<file path="src/rtl/tunnel_painter_if.sv">
// Pixel stream into the tunnel painter and the colour stream coming back out.
// The scan logic holds the master side; the painter holds the slave side.
interface tunnel_painter_if #(
    parameter int COORD_BITS = 6,
    parameter int FRAME_BITS = 7
);
    logic                  in_valid;
    logic [COORD_BITS-1:0] x;
    logic [COORD_BITS-1:0] y;
    logic [FRAME_BITS-1:0] frame;
    logic [1:0]            mode;
    logic                  out_valid;
    logic [2:0]            rgb;

    modport master (output in_valid, x, y, frame, mode, input out_valid, rgb);
    modport slave  (input in_valid, x, y, frame, mode, output out_valid, rgb);
endinterface

</file>
<file path="src/rtl/tunnel_painter.sv">
// Pipelined tunnel painter: distance from a centre (Euclidean, diamond or square),
// shifted by a frame-driven phase and mapped to {blue, green, red} via bit masks.
module tunnel_painter #(
    parameter int COORD_BITS  = 6,
    parameter int FRAME_BITS  = 7,
    parameter int CENTER_X    = 32,
    parameter int CENTER_Y    = 32,
    parameter int COLOR_BITS  = 5,
    parameter int SPEED_SHIFT = 2,
    parameter logic [COLOR_BITS-1:0] RED_MASK   = 5'b11111,
    parameter logic [COLOR_BITS-1:0] GREEN_MASK = 5'b00000,
    parameter logic [COLOR_BITS-1:0] BLUE_MASK  = 5'b00011
) (
    input  logic             clk,
    input  logic             resetn,
    tunnel_painter_if.slave  pix
);
    localparam int DW  = COORD_BITS + 1;      // |delta| and root width
    localparam int SW  = COORD_BITS + 2;      // signed difference width
    localparam int SQW = 2 * COORD_BITS + 1;  // one squared delta
    localparam int NW  = 2 * COORD_BITS + 2;  // radicand width
    localparam int RW  = COORD_BITS + 5;      // signed partial remainder
    localparam int NST = COORD_BITS + 1;      // one root bit per stage

    localparam logic [1:0] MODE_IN  = 2'd0;
    localparam logic [1:0] MODE_DIA = 2'd1;
    localparam logic [1:0] MODE_SQ  = 2'd2;
    localparam logic [1:0] MODE_OUT = 2'd3;

    localparam logic [2:0][COLOR_BITS-1:0] MASKS = {BLUE_MASK, GREEN_MASK, RED_MASK};

    // input capture
    logic                  in_valid_reg;
    logic [COORD_BITS-1:0] in_x_reg, in_y_reg;
    logic [FRAME_BITS-1:0] in_frame_reg;
    logic [1:0]            in_mode_reg;

    // stage 1: absolute deltas
    logic signed [SW-1:0]  diff_x, diff_y;
    logic [DW-1:0]         abs_x, abs_y;
    logic                  s1_valid_reg;
    logic [1:0]            s1_mode_reg;
    logic [FRAME_BITS-1:0] s1_frame_reg;
    logic [DW-1:0]         s1_dx_reg, s1_dy_reg;

    // stage 2: squares for the circle, bypass metric for diamond/square
    logic [DW-1:0]         metric_next;
    logic                  s2_valid_reg;
    logic [1:0]            s2_mode_reg;
    logic [FRAME_BITS-1:0] s2_frame_reg;
    logic [SQW-1:0]        s2_a_reg, s2_b_reg;
    logic [DW-1:0]         s2_byp_reg;

    // stage 3: radicand
    logic                  s3_valid_reg;
    logic [1:0]            s3_mode_reg;
    logic [FRAME_BITS-1:0] s3_frame_reg;
    logic [NW-1:0]         s3_n_reg;
    logic [DW-1:0]         s3_byp_reg;

    always_comb begin
        diff_x = SW'(CENTER_X) - $signed({2'b00, in_x_reg});
        diff_y = SW'(CENTER_Y) - $signed({2'b00, in_y_reg});
        abs_x  = diff_x[SW-1] ? DW'(-diff_x) : DW'(diff_x);
        abs_y  = diff_y[SW-1] ? DW'(-diff_y) : DW'(diff_y);
        if (s1_mode_reg == MODE_SQ)
            metric_next = (s1_dx_reg > s1_dy_reg) ? s1_dx_reg : s1_dy_reg;
        else
            metric_next = DW'({1'b0, s1_dx_reg} + {1'b0, s1_dy_reg});
    end

    always_ff @(posedge clk or negedge resetn) begin
        if (!resetn) begin
            in_valid_reg <= 1'b0;
            in_x_reg     <= '0;
            in_y_reg     <= '0;
            in_frame_reg <= '0;
            in_mode_reg  <= '0;
            s1_valid_reg <= 1'b0;
            s1_mode_reg  <= '0;
            s1_frame_reg <= '0;
            s1_dx_reg    <= '0;
            s1_dy_reg    <= '0;
            s2_valid_reg <= 1'b0;
            s2_mode_reg  <= '0;
            s2_frame_reg <= '0;
            s2_a_reg     <= '0;
            s2_b_reg     <= '0;
            s2_byp_reg   <= '0;
            s3_valid_reg <= 1'b0;
            s3_mode_reg  <= '0;
            s3_frame_reg <= '0;
            s3_n_reg     <= '0;
            s3_byp_reg   <= '0;
        end else begin
            in_valid_reg <= pix.in_valid;
            in_x_reg     <= pix.x;
            in_y_reg     <= pix.y;
            in_frame_reg <= pix.frame;
            in_mode_reg  <= pix.mode;

            s1_valid_reg <= in_valid_reg;
            s1_mode_reg  <= in_mode_reg;
            s1_frame_reg <= in_frame_reg;
            s1_dx_reg    <= abs_x;
            s1_dy_reg    <= abs_y;

            s2_valid_reg <= s1_valid_reg;
            s2_mode_reg  <= s1_mode_reg;
            s2_frame_reg <= s1_frame_reg;
            s2_a_reg     <= {{COORD_BITS{1'b0}}, s1_dx_reg} * {{COORD_BITS{1'b0}}, s1_dx_reg};
            s2_b_reg     <= {{COORD_BITS{1'b0}}, s1_dy_reg} * {{COORD_BITS{1'b0}}, s1_dy_reg};
            s2_byp_reg   <= metric_next;

            s3_valid_reg <= s2_valid_reg;
            s3_mode_reg  <= s2_mode_reg;
            s3_frame_reg <= s2_frame_reg;
            s3_n_reg     <= {1'b0, s2_a_reg} + {1'b0, s2_b_reg};
            s3_byp_reg   <= s2_byp_reg;
        end
    end

    // Non-restoring square root: the radicand is shifted left two bits per stage,
    // the remainder stays signed and the next step adds or subtracts on its sign.
    genvar gi;
    for (gi = 0; gi < NST; gi++) begin : g_root
        logic                  v_in;
        logic [1:0]            m_in;
        logic [FRAME_BITS-1:0] f_in;
        logic [NW-1:0]         n_in;
        logic signed [RW-1:0]  rem_in;
        logic [DW-1:0]         root_in;
        logic [DW-1:0]         byp_in;
        logic signed [RW-1:0]  rem_shift, rem_next;
        logic [DW-1:0]         root_next;

        logic                  valid_reg;
        logic [1:0]            mode_reg;
        logic [FRAME_BITS-1:0] frame_reg;
        logic [NW-1:0]         n_reg;
        logic signed [RW-1:0]  rem_reg;
        logic [DW-1:0]         root_reg;
        logic [DW-1:0]         byp_reg;

        if (gi == 0) begin : g_head
            assign v_in    = s3_valid_reg;
            assign m_in    = s3_mode_reg;
            assign f_in    = s3_frame_reg;
            assign n_in    = s3_n_reg;
            assign rem_in  = '0;
            assign root_in = '0;
            assign byp_in  = s3_byp_reg;
        end else begin : g_link
            assign v_in    = g_root[gi-1].valid_reg;
            assign m_in    = g_root[gi-1].mode_reg;
            assign f_in    = g_root[gi-1].frame_reg;
            assign n_in    = g_root[gi-1].n_reg;
            assign rem_in  = g_root[gi-1].rem_reg;
            assign root_in = g_root[gi-1].root_reg;
            assign byp_in  = g_root[gi-1].byp_reg;
        end

        always_comb begin
            rem_shift = (rem_in <<< 2) + $signed(RW'(n_in[NW-1 -: 2]));
            if (!rem_in[RW-1])
                rem_next = rem_shift - $signed(RW'({root_in, 2'b01}));
            else
                rem_next = rem_shift + $signed(RW'({root_in, 2'b11}));
            root_next = {root_in[DW-2:0], ~rem_next[RW-1]};
        end

        always_ff @(posedge clk or negedge resetn) begin
            if (!resetn) begin
                valid_reg <= 1'b0;
                mode_reg  <= '0;
                frame_reg <= '0;
                n_reg     <= '0;
                rem_reg   <= '0;
                root_reg  <= '0;
                byp_reg   <= '0;
            end else begin
                valid_reg <= v_in;
                mode_reg  <= m_in;
                frame_reg <= f_in;
                n_reg     <= n_in << 2;
                rem_reg   <= rem_next;
                root_reg  <= root_next;
                byp_reg   <= byp_in;
            end
        end
    end

    // final stage: phase and colour masks
    logic                  t_valid;
    logic [1:0]            t_mode;
    logic [FRAME_BITS-1:0] t_frame;
    logic [DW-1:0]         r_sel;
    logic [COLOR_BITS-1:0] offset_c, phase;
    logic [2:0]            rgb_next;
    logic                  out_valid_reg;
    logic [2:0]            rgb_reg;
    logic                  unused_tail;

    assign t_valid     = g_root[NST-1].valid_reg;
    assign t_mode      = g_root[NST-1].mode_reg;
    assign t_frame     = g_root[NST-1].frame_reg;
    assign unused_tail = ^{g_root[NST-1].n_reg, g_root[NST-1].rem_reg};

    always_comb begin
        r_sel    = (t_mode == MODE_DIA || t_mode == MODE_SQ) ? g_root[NST-1].byp_reg
                                                             : g_root[NST-1].root_reg;
        offset_c = COLOR_BITS'(t_frame >> SPEED_SHIFT);
        if (t_mode == MODE_OUT)
            phase = COLOR_BITS'(r_sel) + offset_c;
        else
            phase = COLOR_BITS'(r_sel) - offset_c;
    end

    for (gi = 0; gi < 3; gi++) begin : g_chan
        assign rgb_next[gi] = (MASKS[gi] != '0) && ((phase & MASKS[gi]) == MASKS[gi]);
    end

    always_ff @(posedge clk or negedge resetn) begin
        if (!resetn) begin
            out_valid_reg <= 1'b0;
            rgb_reg       <= '0;
        end else begin
            out_valid_reg <= t_valid;
            if (t_valid)
                rgb_reg <= rgb_next;
        end
    end

    assign pix.out_valid = out_valid_reg;
    assign pix.rgb       = rgb_reg;

    // MODE_IN is the default circle case; named for readability of the encoding
    logic unused_mode;
    assign unused_mode = (MODE_IN == 2'd0);
endmodule

</file>
<file path="src/flat_wrapper.sv">
// flat-port wrapper written by rule: the top's interface ports become plain ports
module tunnel_painter_flat 
#(
    parameter int COORD_BITS  = 6,
    parameter int FRAME_BITS  = 7,
    parameter int CENTER_X    = 32,
    parameter int CENTER_Y    = 32,
    parameter int COLOR_BITS  = 5,
    parameter int SPEED_SHIFT = 2,
    parameter logic [COLOR_BITS-1:0] RED_MASK   = 5'b11111,
    parameter logic [COLOR_BITS-1:0] GREEN_MASK = 5'b00000,
    parameter logic [COLOR_BITS-1:0] BLUE_MASK  = 5'b00011
)
  (clk, resetn, pix_in_valid, pix_x, pix_y, pix_frame, pix_mode, pix_out_valid, pix_rgb);
  tunnel_painter_if #(.COORD_BITS(COORD_BITS), .FRAME_BITS(FRAME_BITS)) pix_i ();
  input  logic clk;
  input  logic resetn;
  input wire logic [$bits(pix_i.in_valid)-1:0] pix_in_valid;
  input wire logic [$bits(pix_i.x)-1:0] pix_x;
  input wire logic [$bits(pix_i.y)-1:0] pix_y;
  input wire logic [$bits(pix_i.frame)-1:0] pix_frame;
  input wire logic [$bits(pix_i.mode)-1:0] pix_mode;
  output wire logic [$bits(pix_i.out_valid)-1:0] pix_out_valid;
  output wire logic [$bits(pix_i.rgb)-1:0] pix_rgb;
  assign pix_i.in_valid = pix_in_valid;
  assign pix_i.x = pix_x;
  assign pix_i.y = pix_y;
  assign pix_i.frame = pix_frame;
  assign pix_i.mode = pix_mode;
  assign pix_out_valid = pix_i.out_valid;
  assign pix_rgb = pix_i.rgb;
  tunnel_painter #(.COORD_BITS(COORD_BITS), .FRAME_BITS(FRAME_BITS), .CENTER_X(CENTER_X), .CENTER_Y(CENTER_Y), .COLOR_BITS(COLOR_BITS), .SPEED_SHIFT(SPEED_SHIFT), .RED_MASK(RED_MASK), .GREEN_MASK(GREEN_MASK), .BLUE_MASK(BLUE_MASK)) u_core (.clk(clk), .resetn(resetn), .pix(pix_i));
endmodule
</file>
<file path="config.mk">
export PLATFORM = asap7
export DESIGN_NAME = tunnel_painter_flat
export DESIGN_NICKNAME = d
export VERILOG_FILES = /design/src/rtl/tunnel_painter_if.sv /design/src/rtl/tunnel_painter.sv /design/src/flat_wrapper.sv
export SDC_FILE = /design/constraint.sdc
export NUM_CORES = 1
export LEC_CHECK = 0
export ABC_CLOCK_PERIOD_IN_PS = 496
export BUFFER_PORTS_ARGS = -buffer_cell BUFx3_ASAP7_75t_R
export CORE_ASPECT_RATIO = 0.9
export CORE_MARGIN = 1
export CORE_UTILIZATION = 35
export CORNER = TC
export DETAILED_ROUTE_END_ITERATION = 8
export PLACE_DENSITY = 0.56
export SLEW_MARGIN = 30
export SYNTH_ARGS = -nofsm -noshare
export SYNTH_HDL_FRONTEND = slang
export SYNTH_SLANG_ARGS = --single-unit
</file>
<file path="constraint.sdc">
# times in ps, capacitances in fF
create_clock -name clk -period 496 [get_ports clk]
set_input_delay 49.6 -clock clk [delete_from_list [all_inputs] [get_ports clk]]
set_output_delay 49.6 -clock clk [all_outputs]
set_load 10 [all_outputs]
</file>
== After elaboration in Yosys (flattened, before gate mapping) ==
Index checks and enable logic that the tools add are counted.
Cells by class
  equal/unequal tests: 6
  multipliers: 2
  $add $sub $neg: 27
  bitwise operators: 7
  $lt $le $gt $ge: 1
  mux-type cells: 12
  reductions and logical operators: 1
Operator list (number)
  11-bit by 3-bit adder with 11-bit output: 6
  11-bit 2-to-1 mux: 6
  7-bit by 7-bit multiplier with 13-bit output: 2
  5-bit 2-to-1 mux: 4
  13-bit by 13-bit adder with 14-bit output: 1
  7-bit 2-to-1 mux: 2
  7-bit negator: 2
  6-bit by 6-bit subtractor with 7-bit output, first input constant: 2
  11-bit by 4-bit adder with 11-bit output: 1
  11-bit by 5-bit adder with 11-bit output: 1
  11-bit by 6-bit adder with 11-bit output: 1
  11-bit by 7-bit adder with 11-bit output: 1
  11-bit by 8-bit adder with 11-bit output: 1
  11-bit by 9-bit adder with 11-bit output: 1
  11-bit by 4-bit subtractor with 11-bit output: 1
  11-bit by 5-bit subtractor with 11-bit output: 1
  11-bit by 6-bit subtractor with 11-bit output: 1
  11-bit by 7-bit subtractor with 11-bit output: 1
  11-bit by 8-bit subtractor with 11-bit output: 1
  11-bit by 9-bit subtractor with 11-bit output: 1
  5-bit adder: 2
  2-bit equality test, second input constant: 4
  7-bit > comparator: 1
  1-bit NOT: 7
  other kinds (5): 5
Word-level totals
  bits of input ports: 24
  register bits after elaboration: 358

== Logic depth before layout (Yosys ltp) ==
Gate-level depths: netlist of run 1.
  word-level depth: 6
  mapped depth: 15
  gate-level depth less buffers: 15

== Worst setup path before layout of run 1 ==
Ideal clock, no wire load.
  path type: reg2reg
  start: reg u_core.s1_dy_reg[5]
  end: reg u_core.s2_b_reg[11]
  setup time: 18.9 ps
  arrival: 545.2 ps
  stages on the path, launching flop included: 14
  setup slack: -68.1 ps
  period minus slack after synthesis: 564.1 ps
  cell sequence: DFFASRHQNx1 > BUFx2 > NOR2x1 > INVx1 > FAx1 > FAx1 > INVx1 > FAx1 > OR5x1 > OA21x2 > OA21x2 > AO31x2 > OA211x2 > XOR2x2
On the way
  cells in the longest elaborated chain, start to end: 1
RTL lines
  from (decl): RTL line tunnel_painter.sv:44  | logic [DW-1:0] s1_dx_reg, s1_dy_reg;
  from (signal assigned): RTL line tunnel_painter.sv:106  | s1_dy_reg <= abs_y;
  7-bit by 7-bit multiplier with 13-bit output: RTL line tunnel_painter.sv:112  | s2_b_reg <= {{COORD_BITS{1'b0}}, s1_dy_reg} * {{COORD_BITS{1'b0}}, s1_dy_reg};
  to (signal assigned): RTL line tunnel_painter.sv:112
  to (decl): RTL line tunnel_painter.sv:51  | logic [SQW-1:0] s2_a_reg, s2_b_reg;
No other way between the ends.
A chain may end at the register's enable or synchronous reset.

== Final worst setup path of run 1 ==
  start: reg u_core.s1_dy_reg[1]
  end: reg u_core.s2_b_reg[11]
The elaborated chain is that of the path after synthesis.

==> results of run 1 <==
[layer usage]
layer / GRT usage (%) / wire length [um]
M4: 1.11 / 114
M2: 9.54 / 832
M5: 0.883 / 64
M3: 10.6 / 1320
M6: 0 / 0
M7: 0 / 0
[through the flow]
stage	util [%]	instances
floorplan	-	1399
global placement	39.7	1600
detailed placement	39.7	1600
CTS	42.0	1699
global route	42.0	1700
finish	42.0	1700
[worst paths after layout]
kind,start,depth (start not counted),end
worst max register to register,u_core.s1_dy_reg[1],13,u_core.s2_b_reg[11]
min in group clk,pix_x[5],4,u_core.in_x_reg[5]
max in group asynchronous,resetn,3,u_core.g_root[2].mode_reg[0]
worst max-delay path,u_core.s1_dy_reg[1],13,u_core.s2_b_reg[11]
worst min-delay path,resetn,3,u_core.g_root[2].n_reg[7]
worst min register to register,u_core.g_root[0].byp_in[4],1,u_core.g_root[0].byp_reg[4]
[worst max-delay path, stage by stage, from the launching register on]
cell	delay, ps
DFFASRHQNx1	70
NOR2x2	17
INVx2	11
FAx1	60
FAx1	48
INVx1	19
FAx1	61
BUFx3	25
OR5x1	45
OA21x2	26
OA21x2	20
AO31x2	21
OA211x2	31
XOR2x2	33
[logic make-up (layout without fill, tap and decap cells)]
| logic type | count (synthesis) | after routing | synth area share, % |
|---|---|---|---|
| buf+inv | 319 | 458 | 7.84 |
| flops | 311 | 311 | 61.7 |
| fa+ha+maj | 59 | 59 | 5.58 |
| other cells | 2 | 313 | 0.0458 |
| simple gates | 157 | 157 | 7.41 |
| xor+xnor | 102 | 102 | 8.57 |
| compound gates | 138 | 138 | 8.82 |
[area by class of cell]
cell class                 instances  area (um2)
sequential                       311         118
clock buffer                      21        6.04
timing repair buffer             130        10.8
tap                              162        4.72
tie                              313        13.7
fill                            2521         312
clock inverter                    11        1.30
multi-input combinational        456        58.2
inverter                         296        13.0
[cell usage after synthesis, types with 5 or more instances]
| master | instances |
|---|---|
| AO32x1 | 8 |
| NOR2x1 | 26 |
| AO21x1 | 39 |
| FAx1 | 40 |
| AND3x1 | 20 |
| OR3x1 | 22 |
| AO31x2 | 5 |
| MAJx2 | 19 |
| DFFASRHQNx1 | 311 |
| XNOR2x2 | 58 |
| OR2x2 | 17 |
| OA211x2 | 16 |
| AO22x1 | 10 |
| AOI21x1 | 5 |
| INVx1 | 292 |
| AND2x2 | 37 |
| BUFx2 | 19 |
| NAND2x1 | 21 |
| XOR2x2 | 43 |
| OA21x2 | 26 |
| AO221x1 | 5 |
| OAI21x1 | 6 |
[where the power goes]
part | switching [W] | internal (W) | total [W]
Clock | 0.000261 | 0.000270 | 0.000531
Sequential | 0.000106 | 0.000910 | 0.00102
Combinational | 0.000396 | 0.000474 | 0.000870
Total | 0.000764 | 0.00165 | 0.00242
[repair_timing]
action	CTS	global route
setup buffers	5	1
endpoints found under the hold margin	82	0
pin swaps	6	4
hold buffers	62	0
setup endpoints to repair	3	7
==> flow_metrics.py, run 1 <==
metrics = {
    "run_status": {
        "status": "complete, but fails checks",
        "violations": "setup timing",
    },
    "sta": {
        "finalSetupViolCount": 5,
        "fmax_mhz": 1960,
        "slew_headroom_pct": 50.0,
        "min_period_ps": 510,
        "period_share_pct": 103,
        "fin_ws_ps": -14.0,
        "skew_ps": 7.41,
        "setup_tns_ps": -37.6,
        "report.final.slew_viol_count": 0,
        "rsz0062_at_grt": "true",
        "fin_hold_ws_ps": 7.56,
        "tightestPinTransition_ps": 160,
        "finalHoldViolCount": 0,
    },
    "global_route": {
        "grt_pass1_vias": 9200,
        "grt_max_degree": 79,
        "grt_first_pass_wirelength_um": 4070,
        "gr-total-overflow": 0,
        "grt_use_total_pct": 4.57,
    },
    "clock_tree": {
        "htreeDepth": 1,
        "clk_pin_slew_ps": 20,
        "cts.sinks": 311,
        "tritoncts.num_buffers": 18,
        "cts_tree": "done",
        "clock_path_buffers": 3,
        "cts_root_buf": "BUFx8",
        "clock_latency_ps": 87,
    },
    "drt": {
        "wl_per_cell_um": 1.37,
        "ant_nets": 0,
        "vias": 9582,
        "first_pass_iters": 4,
        "drc_errors": 0,
        "viasPerCell": 5.64,
        "totalWireLength_um": 2330,
        "drtIter0Drc": 222,
    },
    "finish": {
        "area_delta_synth_final_pct": 18.2,
        "drive_gt1_share_pct": 26.3,
        "antenna_cells": 0,
        "mostFrequentLayoutCells": "311 x DFFASRHQNx1, 311 x TIEHIx1, 291 x INVx1",
        "finish.instance_area_um2": 226,
        "fin_nets": 1590,
        "largest_reg_flops": 45,
    },
    "worst_setup_path": {
        "cp-end-kind": "flip-flop",
        "required_ps": 563,
        "cp-start-kind": "flip-flop",
        "worstPathArrival_ps": 578,
        "critPathKind": "flip-flop to flip-flop",
        "cp_max_fo": 3,
        "rrSetupSlack_ps": -14,
    },
    "floorplanning": {
        "io_pins": 28,
        "rows": 81,
        "die_x_um": 26.6,
        "floorplan.initialDensity_pct": 35.5,
        "core-area_um2": 537,
        "die_y_um": 24.2,
        "dieArea_um2": 643,
    },
    "synth": {
        "syn_area_um2": 191,
        "async_reset_ff_share_pct": 100,
        "yosys.area.top_type_share_pct": 61.7,
        "synth_top_area_cell": "DFFASRHQNx1",
        "synthDistinctLibCells": 44,
        "yosys_warnings": 1,
        "synth_seq_cells": 311,
        "syn_avg_cell_area_um2": 0.176,
        "syn_inst": 1088,
        "ys.flop_type": "DFFASRHQNx1",
        "yosysSeqAreaShare_pct": 61.7,
        "synth_area_leaders": "DFFASRHQNx1 62%, INVx1 6.7%, XNOR2x2 4.9%, FAx1 4.3%, XOR2x2 3.6%",
    },
    "placement": {
        "gp_congestion": 0.550,
        "io_buffer_count": 24,
        "dp_hpwl_um": 1680,
        "preCtsSetupSlack_ps": -14.6,
        "post_dp_cell_area_um2": 213,
    },
    "power_and_ir_drop": {
        "power_density_mw_per_mm2": 10700,
        "ir_drop_mv": 3.47,
        "p_total_w": 0.00242,
        "leakagePower_nw": 134,
    },
    "flow_run": {
        "drv_cap": 0,
    },
    "hold_path": {
        "min_path_type": "input port to async pin",
    },
}
Note: power is estimated with default switching activity, not from simulation.
==> run 2: changes to the inputs <==
--- a/config.mk
+++ b/config.mk
@@ -5,6 +5,7 @@
 export SDC_FILE = /design/constraint.sdc
 export NUM_CORES = 1
 export LEC_CHECK = 0
+export ABC_AREA = 1
 export ABC_CLOCK_PERIOD_IN_PS = 496
 export BUFFER_PORTS_ARGS = -buffer_cell BUFx3_ASAP7_75t_R
 export CORE_ASPECT_RATIO = 0.9
==> flow_metrics.py, run 2 <==
metrics = {
    "global_route": {
        "gr-total-overflow": 0,
        "grt_use_total_pct": 4.35,
        "grt_first_pass_wirelength_um": 3860,
        "grt_max_degree": 82,
        "grt_pass1_vias": 9018,
    },
    "hold_path": {
        "min_path_type": "input port to async pin",
    },
    "finish": {
        "final_common_cell": "INVx1",
        "register_area_um2": 118,
        "multi_input_area_um2": 55.8,
        "largest_reg_flops": 45,
        "antenna_cells": 0,
        "fin_nets": 1610,
        "drive_gt1_share_pct": 21.1,
        "finish.instance_area_um2": 225,
        "n_fill_cell": 2547,
        "area_delta_synth_final_pct": 17.7,
        "mostFrequentLayoutCells": "320 x INVx1, 311 x DFFASRHQNx1, 311 x TIEHIx1",
    },
    "worst_setup_path": {
        "cp-start-kind": "flip-flop",
        "required_ps": 562,
        "r2r_end": "u_core.s2_b_reg[10]",
        "crit_path_start": "u_core.s1_dy_reg[5]",
        "r2r_cells": 13,
        "cp-end-kind": "flip-flop",
        "worstReg2RegStart": "u_core.s1_dy_reg[5]",
        "worstPathArrival_ps": 539,
        "rrSetupSlack_ps": 22,
        "critPathKind": "flip-flop to flip-flop",
        "cp_max_fo": 3,
    },
    "placement": {
        "io_buffer_count": 24,
        "dp_hpwl_um": 1570,
        "post_dp_cell_area_um2": 212,
        "gp_congestion": 0.553,
        "preCtsSetupSlack_ps": -18.8,
    },
    "floorplanning": {
        "dieArea_um2": 642,
        "core-area_um2": 537,
        "rows": 81,
        "floorplan.initialDensity_pct": 35.5,
        "die_x_um": 26.6,
        "die_y_um": 24.1,
        "io_pins": 28,
    },
    "sta": {
        "period_share_pct": 95.5,
        "finalHoldViolCount": 2,
        "skew_ps": 8.25,
        "report.final.slew_viol_count": 0,
        "fmax_mhz": 2110,
        "finalSetupViolCount": 0,
        "slew_headroom_pct": 29.9,
        "min_period_ps": 474,
        "rsz0062_at_grt": "true",
        "fin_hold_ws_ps": -0.490,
        "fin_ws_ps": 22.5,
        "tightestPinTransition_ps": 224,
    },
    "synth": {
        "ys.flop_type": "DFFASRHQNx1",
        "syn_avg_cell_area_um2": 0.171,
        "synth_seq_cells": 311,
        "yosysSeqAreaShare_pct": 61.8,
        "syn_inst": 1116,
        "syn_area_um2": 191,
        "synthDistinctLibCells": 44,
        "synth_area_leaders": "DFFASRHQNx1 62%, INVx1 7.4%, XOR2x2 5.4%, FAx1 4.3%, NOR2x1 2.9%",
        "synth_top_area_cell": "DFFASRHQNx1",
        "synth_common_cells": "323 x INVx1, 311 x DFFASRHQNx1, 64 x XOR2x2",
        "yosys.area.top_type_share_pct": 61.8,
        "yosys_warnings": 1,
        "async_reset_ff_share_pct": 100,
        "yosysMostFrequentCell": "INVx1",
    },
    "power_and_ir_drop": {
        "leakagePower_nw": 130,
        "ir_drop_mv": 4.27,
        "power_density_mw_per_mm2": 10900,
    },
    "drt": {
        "wl_m4_um": 93,
        "viasPerCell": 5.27,
        "wl_m3_um": 1240,
        "drt-m2-wl_um": 757,
        "drc_errors": 0,
        "totalWireLength_um": 2150,
        "ant_nets": 0,
        "wl_per_cell_um": 1.25,
        "first_pass_iters": 4,
        "drtIter0Drc": 237,
        "maxUsedRoutingLayer": "M5",
        "vias": 9072,
    },
    "clock_tree": {
        "htreeDepth": 1,
        "cts_tree": "done",
        "tritoncts.num_buffers": 18,
        "clk_pin_slew_ps": 17,
        "cts.sinks": 311,
        "clock_path_buffers": 3,
        "clock_latency_ps": 90,
        "cts_root_buf": "BUFx8",
    },
    "run_status": {
        "status": "complete, but fails checks",
        "violations": "hold timing",
    },
    "flow_run": {
        "drv_cap": 0,
    },
}
==> run 2: how the worst max path moves through the flow <==
stage	slack, ps	to	cells past startpoint
after floorplan	-26	u_core.s2_a_reg[7]	14
after global placement	-12	u_core.s2_a_reg[11]	13
after detailed placement	-19	u_core.s2_a_reg[7]	13
after CTS	14	u_core.s2_b_reg[10]	13
after global routing	-4	u_core.s2_b_reg[10]	13
final	22	u_core.s2_b_reg[10]	13
==> run 2: area by class of cell <==
type | instances | share of cell area [%]
flip-flops and latches | 311 | 52.5
multi-input cells | 450 | 24.9
inverters | 337 | 6.73
tie cells | 313 | 6.10
repair buffers | 115 | 4.24
clock buffers | 26 | 2.96
well taps | 162 | 2.10
clock inverters | 6 | 0.494
==> run 2: repair_timing <==
item | in CTS | in global routing
hold endpoints to repair | 102 | 0
gates resized for setup | 0 | 1
setup buffers | 4 | 0
pin swaps | 2 | 0
hold buffers | 63 | 0
setup endpoints to repair | 10 | 1
==> run 2: cell families after synthesis <==
| kind of cell | count (synthesis) | synth area share, % |
|---|---|---|
| AOI/OAI and AO/OA | 124 | 7.15 |
| xor gates and xnor gates | 102 | 8.62 |
| adders and majority gates | 45 | 4.62 |
| buffers and inverters | 353 | 8.88 |
| DFF | 311 | 61.8 |
| other | 2 | 0.0459 |
| and+or+nand+nor | 179 | 8.86 |
==> run 2: metrics by stage <==
| stage | utilization, % | setup TNS [ps] | total power (W) | hold WS (ps) | cells |
|---|---|---|---|---|---|
| after global placement | 39.4 | -35.1 | 0.00190 | 46.7 | 1621 |
| after floorplan | - | -163 | 0.00183 | 28.4 | 1427 |
| after detailed placement | 39.4 | -71.7 | 0.00191 | 46.9 | 1621 |
| after CTS | 41.8 | 0 | 0.00247 | 0.613 | 1720 |
| after global routing | 41.8 | -3.87 | 0.00255 | 4.11 | 1720 |
| final | 41.8 | 0 | 0.00245 | -0.490 | 1720 |
==> run 2: power by group <==
group          total, W  switching, W  internal (W)
combinational  0.000897      0.000452      0.000444
clock          0.000547      0.000258      0.000289
sequential      0.00100     0.0000934      0.000910
==> run 2: worst max-delay path, cell delays in order (launching register included) <==
cell         delay, ps
DFFASRHQNx1         64
NOR2x1              21
INVx2               12
FAx1                60
FAx1                53
INVx1               21
FAx1                58
INVx1               24
NAND2x1             28
XOR2x2              36
AOI21x1             21
INVx2               13
AOI21x1             16
XNOR2x1             23
==> run 2: metal layers <==
layer | vias to the layer above | track usage [%]
M1 | 3636 | -
M6 | 0 | 0
M3 | 156 | 10.3
M7 | - | 0
M2 | 5237 | 8.73
M5 | 0 | 0.761
M4 | 43 | 1.17
==> run 3: changes to the inputs <==
--- a/config.mk
+++ b/config.mk
@@ -8,6 +8,7 @@
 export ABC_AREA = 1
 export ABC_CLOCK_PERIOD_IN_PS = 496
 export BUFFER_PORTS_ARGS = -buffer_cell BUFx3_ASAP7_75t_R
+export CAP_MARGIN = 20
 export CORE_ASPECT_RATIO = 0.9
 export CORE_MARGIN = 1
 export CORE_UTILIZATION = 35
==> constraint.sdc (replaced) <==
# times in ps, capacitances in fF
create_clock -name clk -period 496 [get_ports clk]
set_input_delay 99.2 -clock clk [delete_from_list [all_inputs] [get_ports clk]]
set_output_delay 99.2 -clock clk [all_outputs]
set_load 10 [all_outputs]
==> flow_metrics.py, run 3 (synthesis results as in run 2) <==
metrics = {
    "drt": {
        "ant_nets": 0,
        "drt-m2-wl_um": 728,
        "wl_m4_um": 89,
        "totalWireLength_um": 2110,
        "viasPerCell": 5.24,
        "wl_m3_um": 1230,
        "drc_errors": 0,
        "wl_per_cell_um": 1.27,
        "first_pass_iters": 4,
        "drtIter0Drc": 189,
        "vias": 8695,
    },
    "worst_setup_path": {
        "rrSetupSlack_ps": 10,
        "slowest_delay_ps": 67,
        "required_ps": 561,
        "worstPathArrival_ps": 552,
        "critical_path_buf_inv_count": 4,
        "cp-end-kind": "flip-flop",
        "worstReg2RegStart": "u_core.s1_dy_reg[2]",
        "cp_max_fo": 3,
        "r2r_end": "u_core.s2_b_reg[10]",
        "critical-path-top-delay-family": "adder cells",
        "slowest_stage": "DFFASRHQNx1",
        "r2r_cells": 13,
        "cp-start-kind": "flip-flop",
        "critPathKind": "flip-flop to flip-flop",
        "crit_chain": "NOR2x2 -> INVx2 -> FAx1 -> FAx1 -> INVx1 -> FAx1 -> INVx1 -> NAND2x1 -> XOR2x2 -> AOI21x1 -> INVx2 -> AOI21x1 -> XNOR2x1",
        "crit_top_cell": "FAx1",
    },
    "sta": {
        "fmax_mhz": 2060,
        "finalSetupViolCount": 0,
        "fin_hold_ws_ps": 7.40,
        "rsz0062_at_grt": "true",
        "skew_ps": 7.89,
        "fin_ws_ps": 9.60,
        "slew_headroom_pct": 42.7,
        "report.final.slew_viol_count": 0,
        "period_share_pct": 98.1,
        "tightestPinTransition_ps": 183,
        "min_period_ps": 486,
        "finalHoldViolCount": 0,
    },
    "clock_tree": {
        "cts.sinks": 311,
        "clk_pin_slew_ps": 19,
        "clock_path_buffers": 3,
        "cts_hold_buf": 0,
        "cts_tree": "done",
        "clock_latency_ps": 89,
        "htreeDepth": 1,
        "cts_root_buf": "BUFx8",
        "tritoncts.num_buffers": 18,
        "cts_resized": 0,
    },
    "global_route": {
        "grt_pass1_vias": 8739,
        "gr-total-overflow": 0,
        "grt_max_degree": 107,
        "grt_first_pass_wirelength_um": 3830,
        "grt_use_total_pct": 4.32,
    },
    "hold_path": {
        "hold_depth": 1,
        "hold_start": "pix_x[4]",
        "hold_end": "u_core.in_x_reg[4]",
        "min_path_type": "input port to flip-flop",
    },
    "floorplanning": {
        "rows": 81,
        "dieArea_um2": 642,
        "floorplan.initialDensity_pct": 35.5,
        "core-area_um2": 537,
        "die_x_um": 26.6,
        "io_pins": 28,
        "die_y_um": 24.1,
    },
    "placement": {
        "dp_hpwl_um": 1580,
        "gp_congestion": 0.539,
        "preCtsSetupSlack_ps": -22.6,
        "io_buffer_count": 24,
    },
    "finish": {
        "final_common_cell": "INVx1",
        "largest_reg_flops": 45,
        "drive_gt1_share_pct": 17.8,
        "fin_nets": 1549,
        "area_delta_synth_final_pct": 15.3,
        "mostFrequentLayoutCells": "321 x INVx1, 311 x DFFASRHQNx1, 311 x TIEHIx1",
        "antenna_cells": 0,
    },
    "power_and_ir_drop": {
        "leakagePower_nw": 125,
        "ir_drop_mv": 4.11,
        "power_density_mw_per_mm2": 11100,
    },
    "run_status": {
        "status": "finished, final reports clean",
    },
    "flow_run": {
        "drv_cap": 0,
    },
}
[run 3: cell types whose count changed in the layout (fill, tap and decap cells not counted), sizes merged]
cell / delta
BUF: -60
CKINVDC: -1
[run 3: timing repair]
action	4_1_cts	5_1_grt
pin swaps	2	9
setup buffers	2	3
endpoints found under the hold margin	0	0
gates cloned	0	0
setup endpoints to repair	11	4
[run 3: cell type report]
cell class / instances / area, um2
Clock buffer: 27 / 6.85
Clock inverter: 5 / 0.787
Fill cell: 2525 / 318
Inverter: 337 / 15.1
Multi-Input combinational cell: 450 / 55.8
Sequential cell: 311 / 118
Tap cell: 162 / 4.72
Tie cell: 313 / 13.7
Timing Repair Buffer: 54 / 4.99
[run 3: per-layer routing]
metal | vias to the layer above | GRT usage, % | share of wire [%]
M3 | 146 | 10.3 | 58
M5 | 0 | 0.942 | 3.3
M4 | 41 | 1.10 | 4.2
M6 | 0 | 0 | 0
M1 | 3514 | - | -
M7 | - | 0 | 0
M2 | 4994 | 8.51 | 34
[run 3: worst max path at each step]
stage	start	end	cells after the start
2_1_floorplan	u_core.s1_dx_reg[2]	u_core.s2_a_reg[7]	14
3_3_place_gp	u_core.s1_dx_reg[4]	u_core.s2_a_reg[11]	13
3_5_place_dp	u_core.s1_dx_reg[2]	u_core.s2_a_reg[7]	13
4_1_cts	u_core.s1_dy_reg[1]	u_core.s2_b_reg[10]	13
5_1_grt	u_core.s1_dy_reg[4]	u_core.s2_b_reg[10]	13
6_report	u_core.s1_dy_reg[2]	u_core.s2_b_reg[10]	13
[run 3: worst register-to-register path, delay by kind of cell, from the launching register on]
family	cells	stage delay (ps)
adders and majority gates	3	180
buffers and inverters	4	77
xor gates and xnor gates	2	60
and+or+nand+nor	2	41
AOI/OAI and AO/OA	2	37
DFF	1	67
[run 3: per-stage QoR]
step | instances | total power (W) | utilization [%] | cell area (um2) | TNS, ps
5_1_grt | 1659 | 0.00254 | 40.9 | 220 | -43.5
4_1_cts | 1656 | 0.00246 | 40.9 | 220 | 0
3_5_place_dp | 1622 | 0.00191 | 39.4 | 212 | -101
2_1_floorplan | 1427 | 0.00183 | - | 204 | -163
6_report | 1659 | 0.00244 | 40.9 | 220 | 0
3_3_place_gp | 1622 | 0.00190 | 39.4 | 212 | -41.0
[run 3: report_power, final]
group	switching (W)	total [W]	internal, W
Clock	0.000254	0.000550	0.000295
Combinational	0.000449	0.000886	0.000437
Sequential	0.0000933	0.00100	0.000910
Total	0.000796	0.00244	0.00164
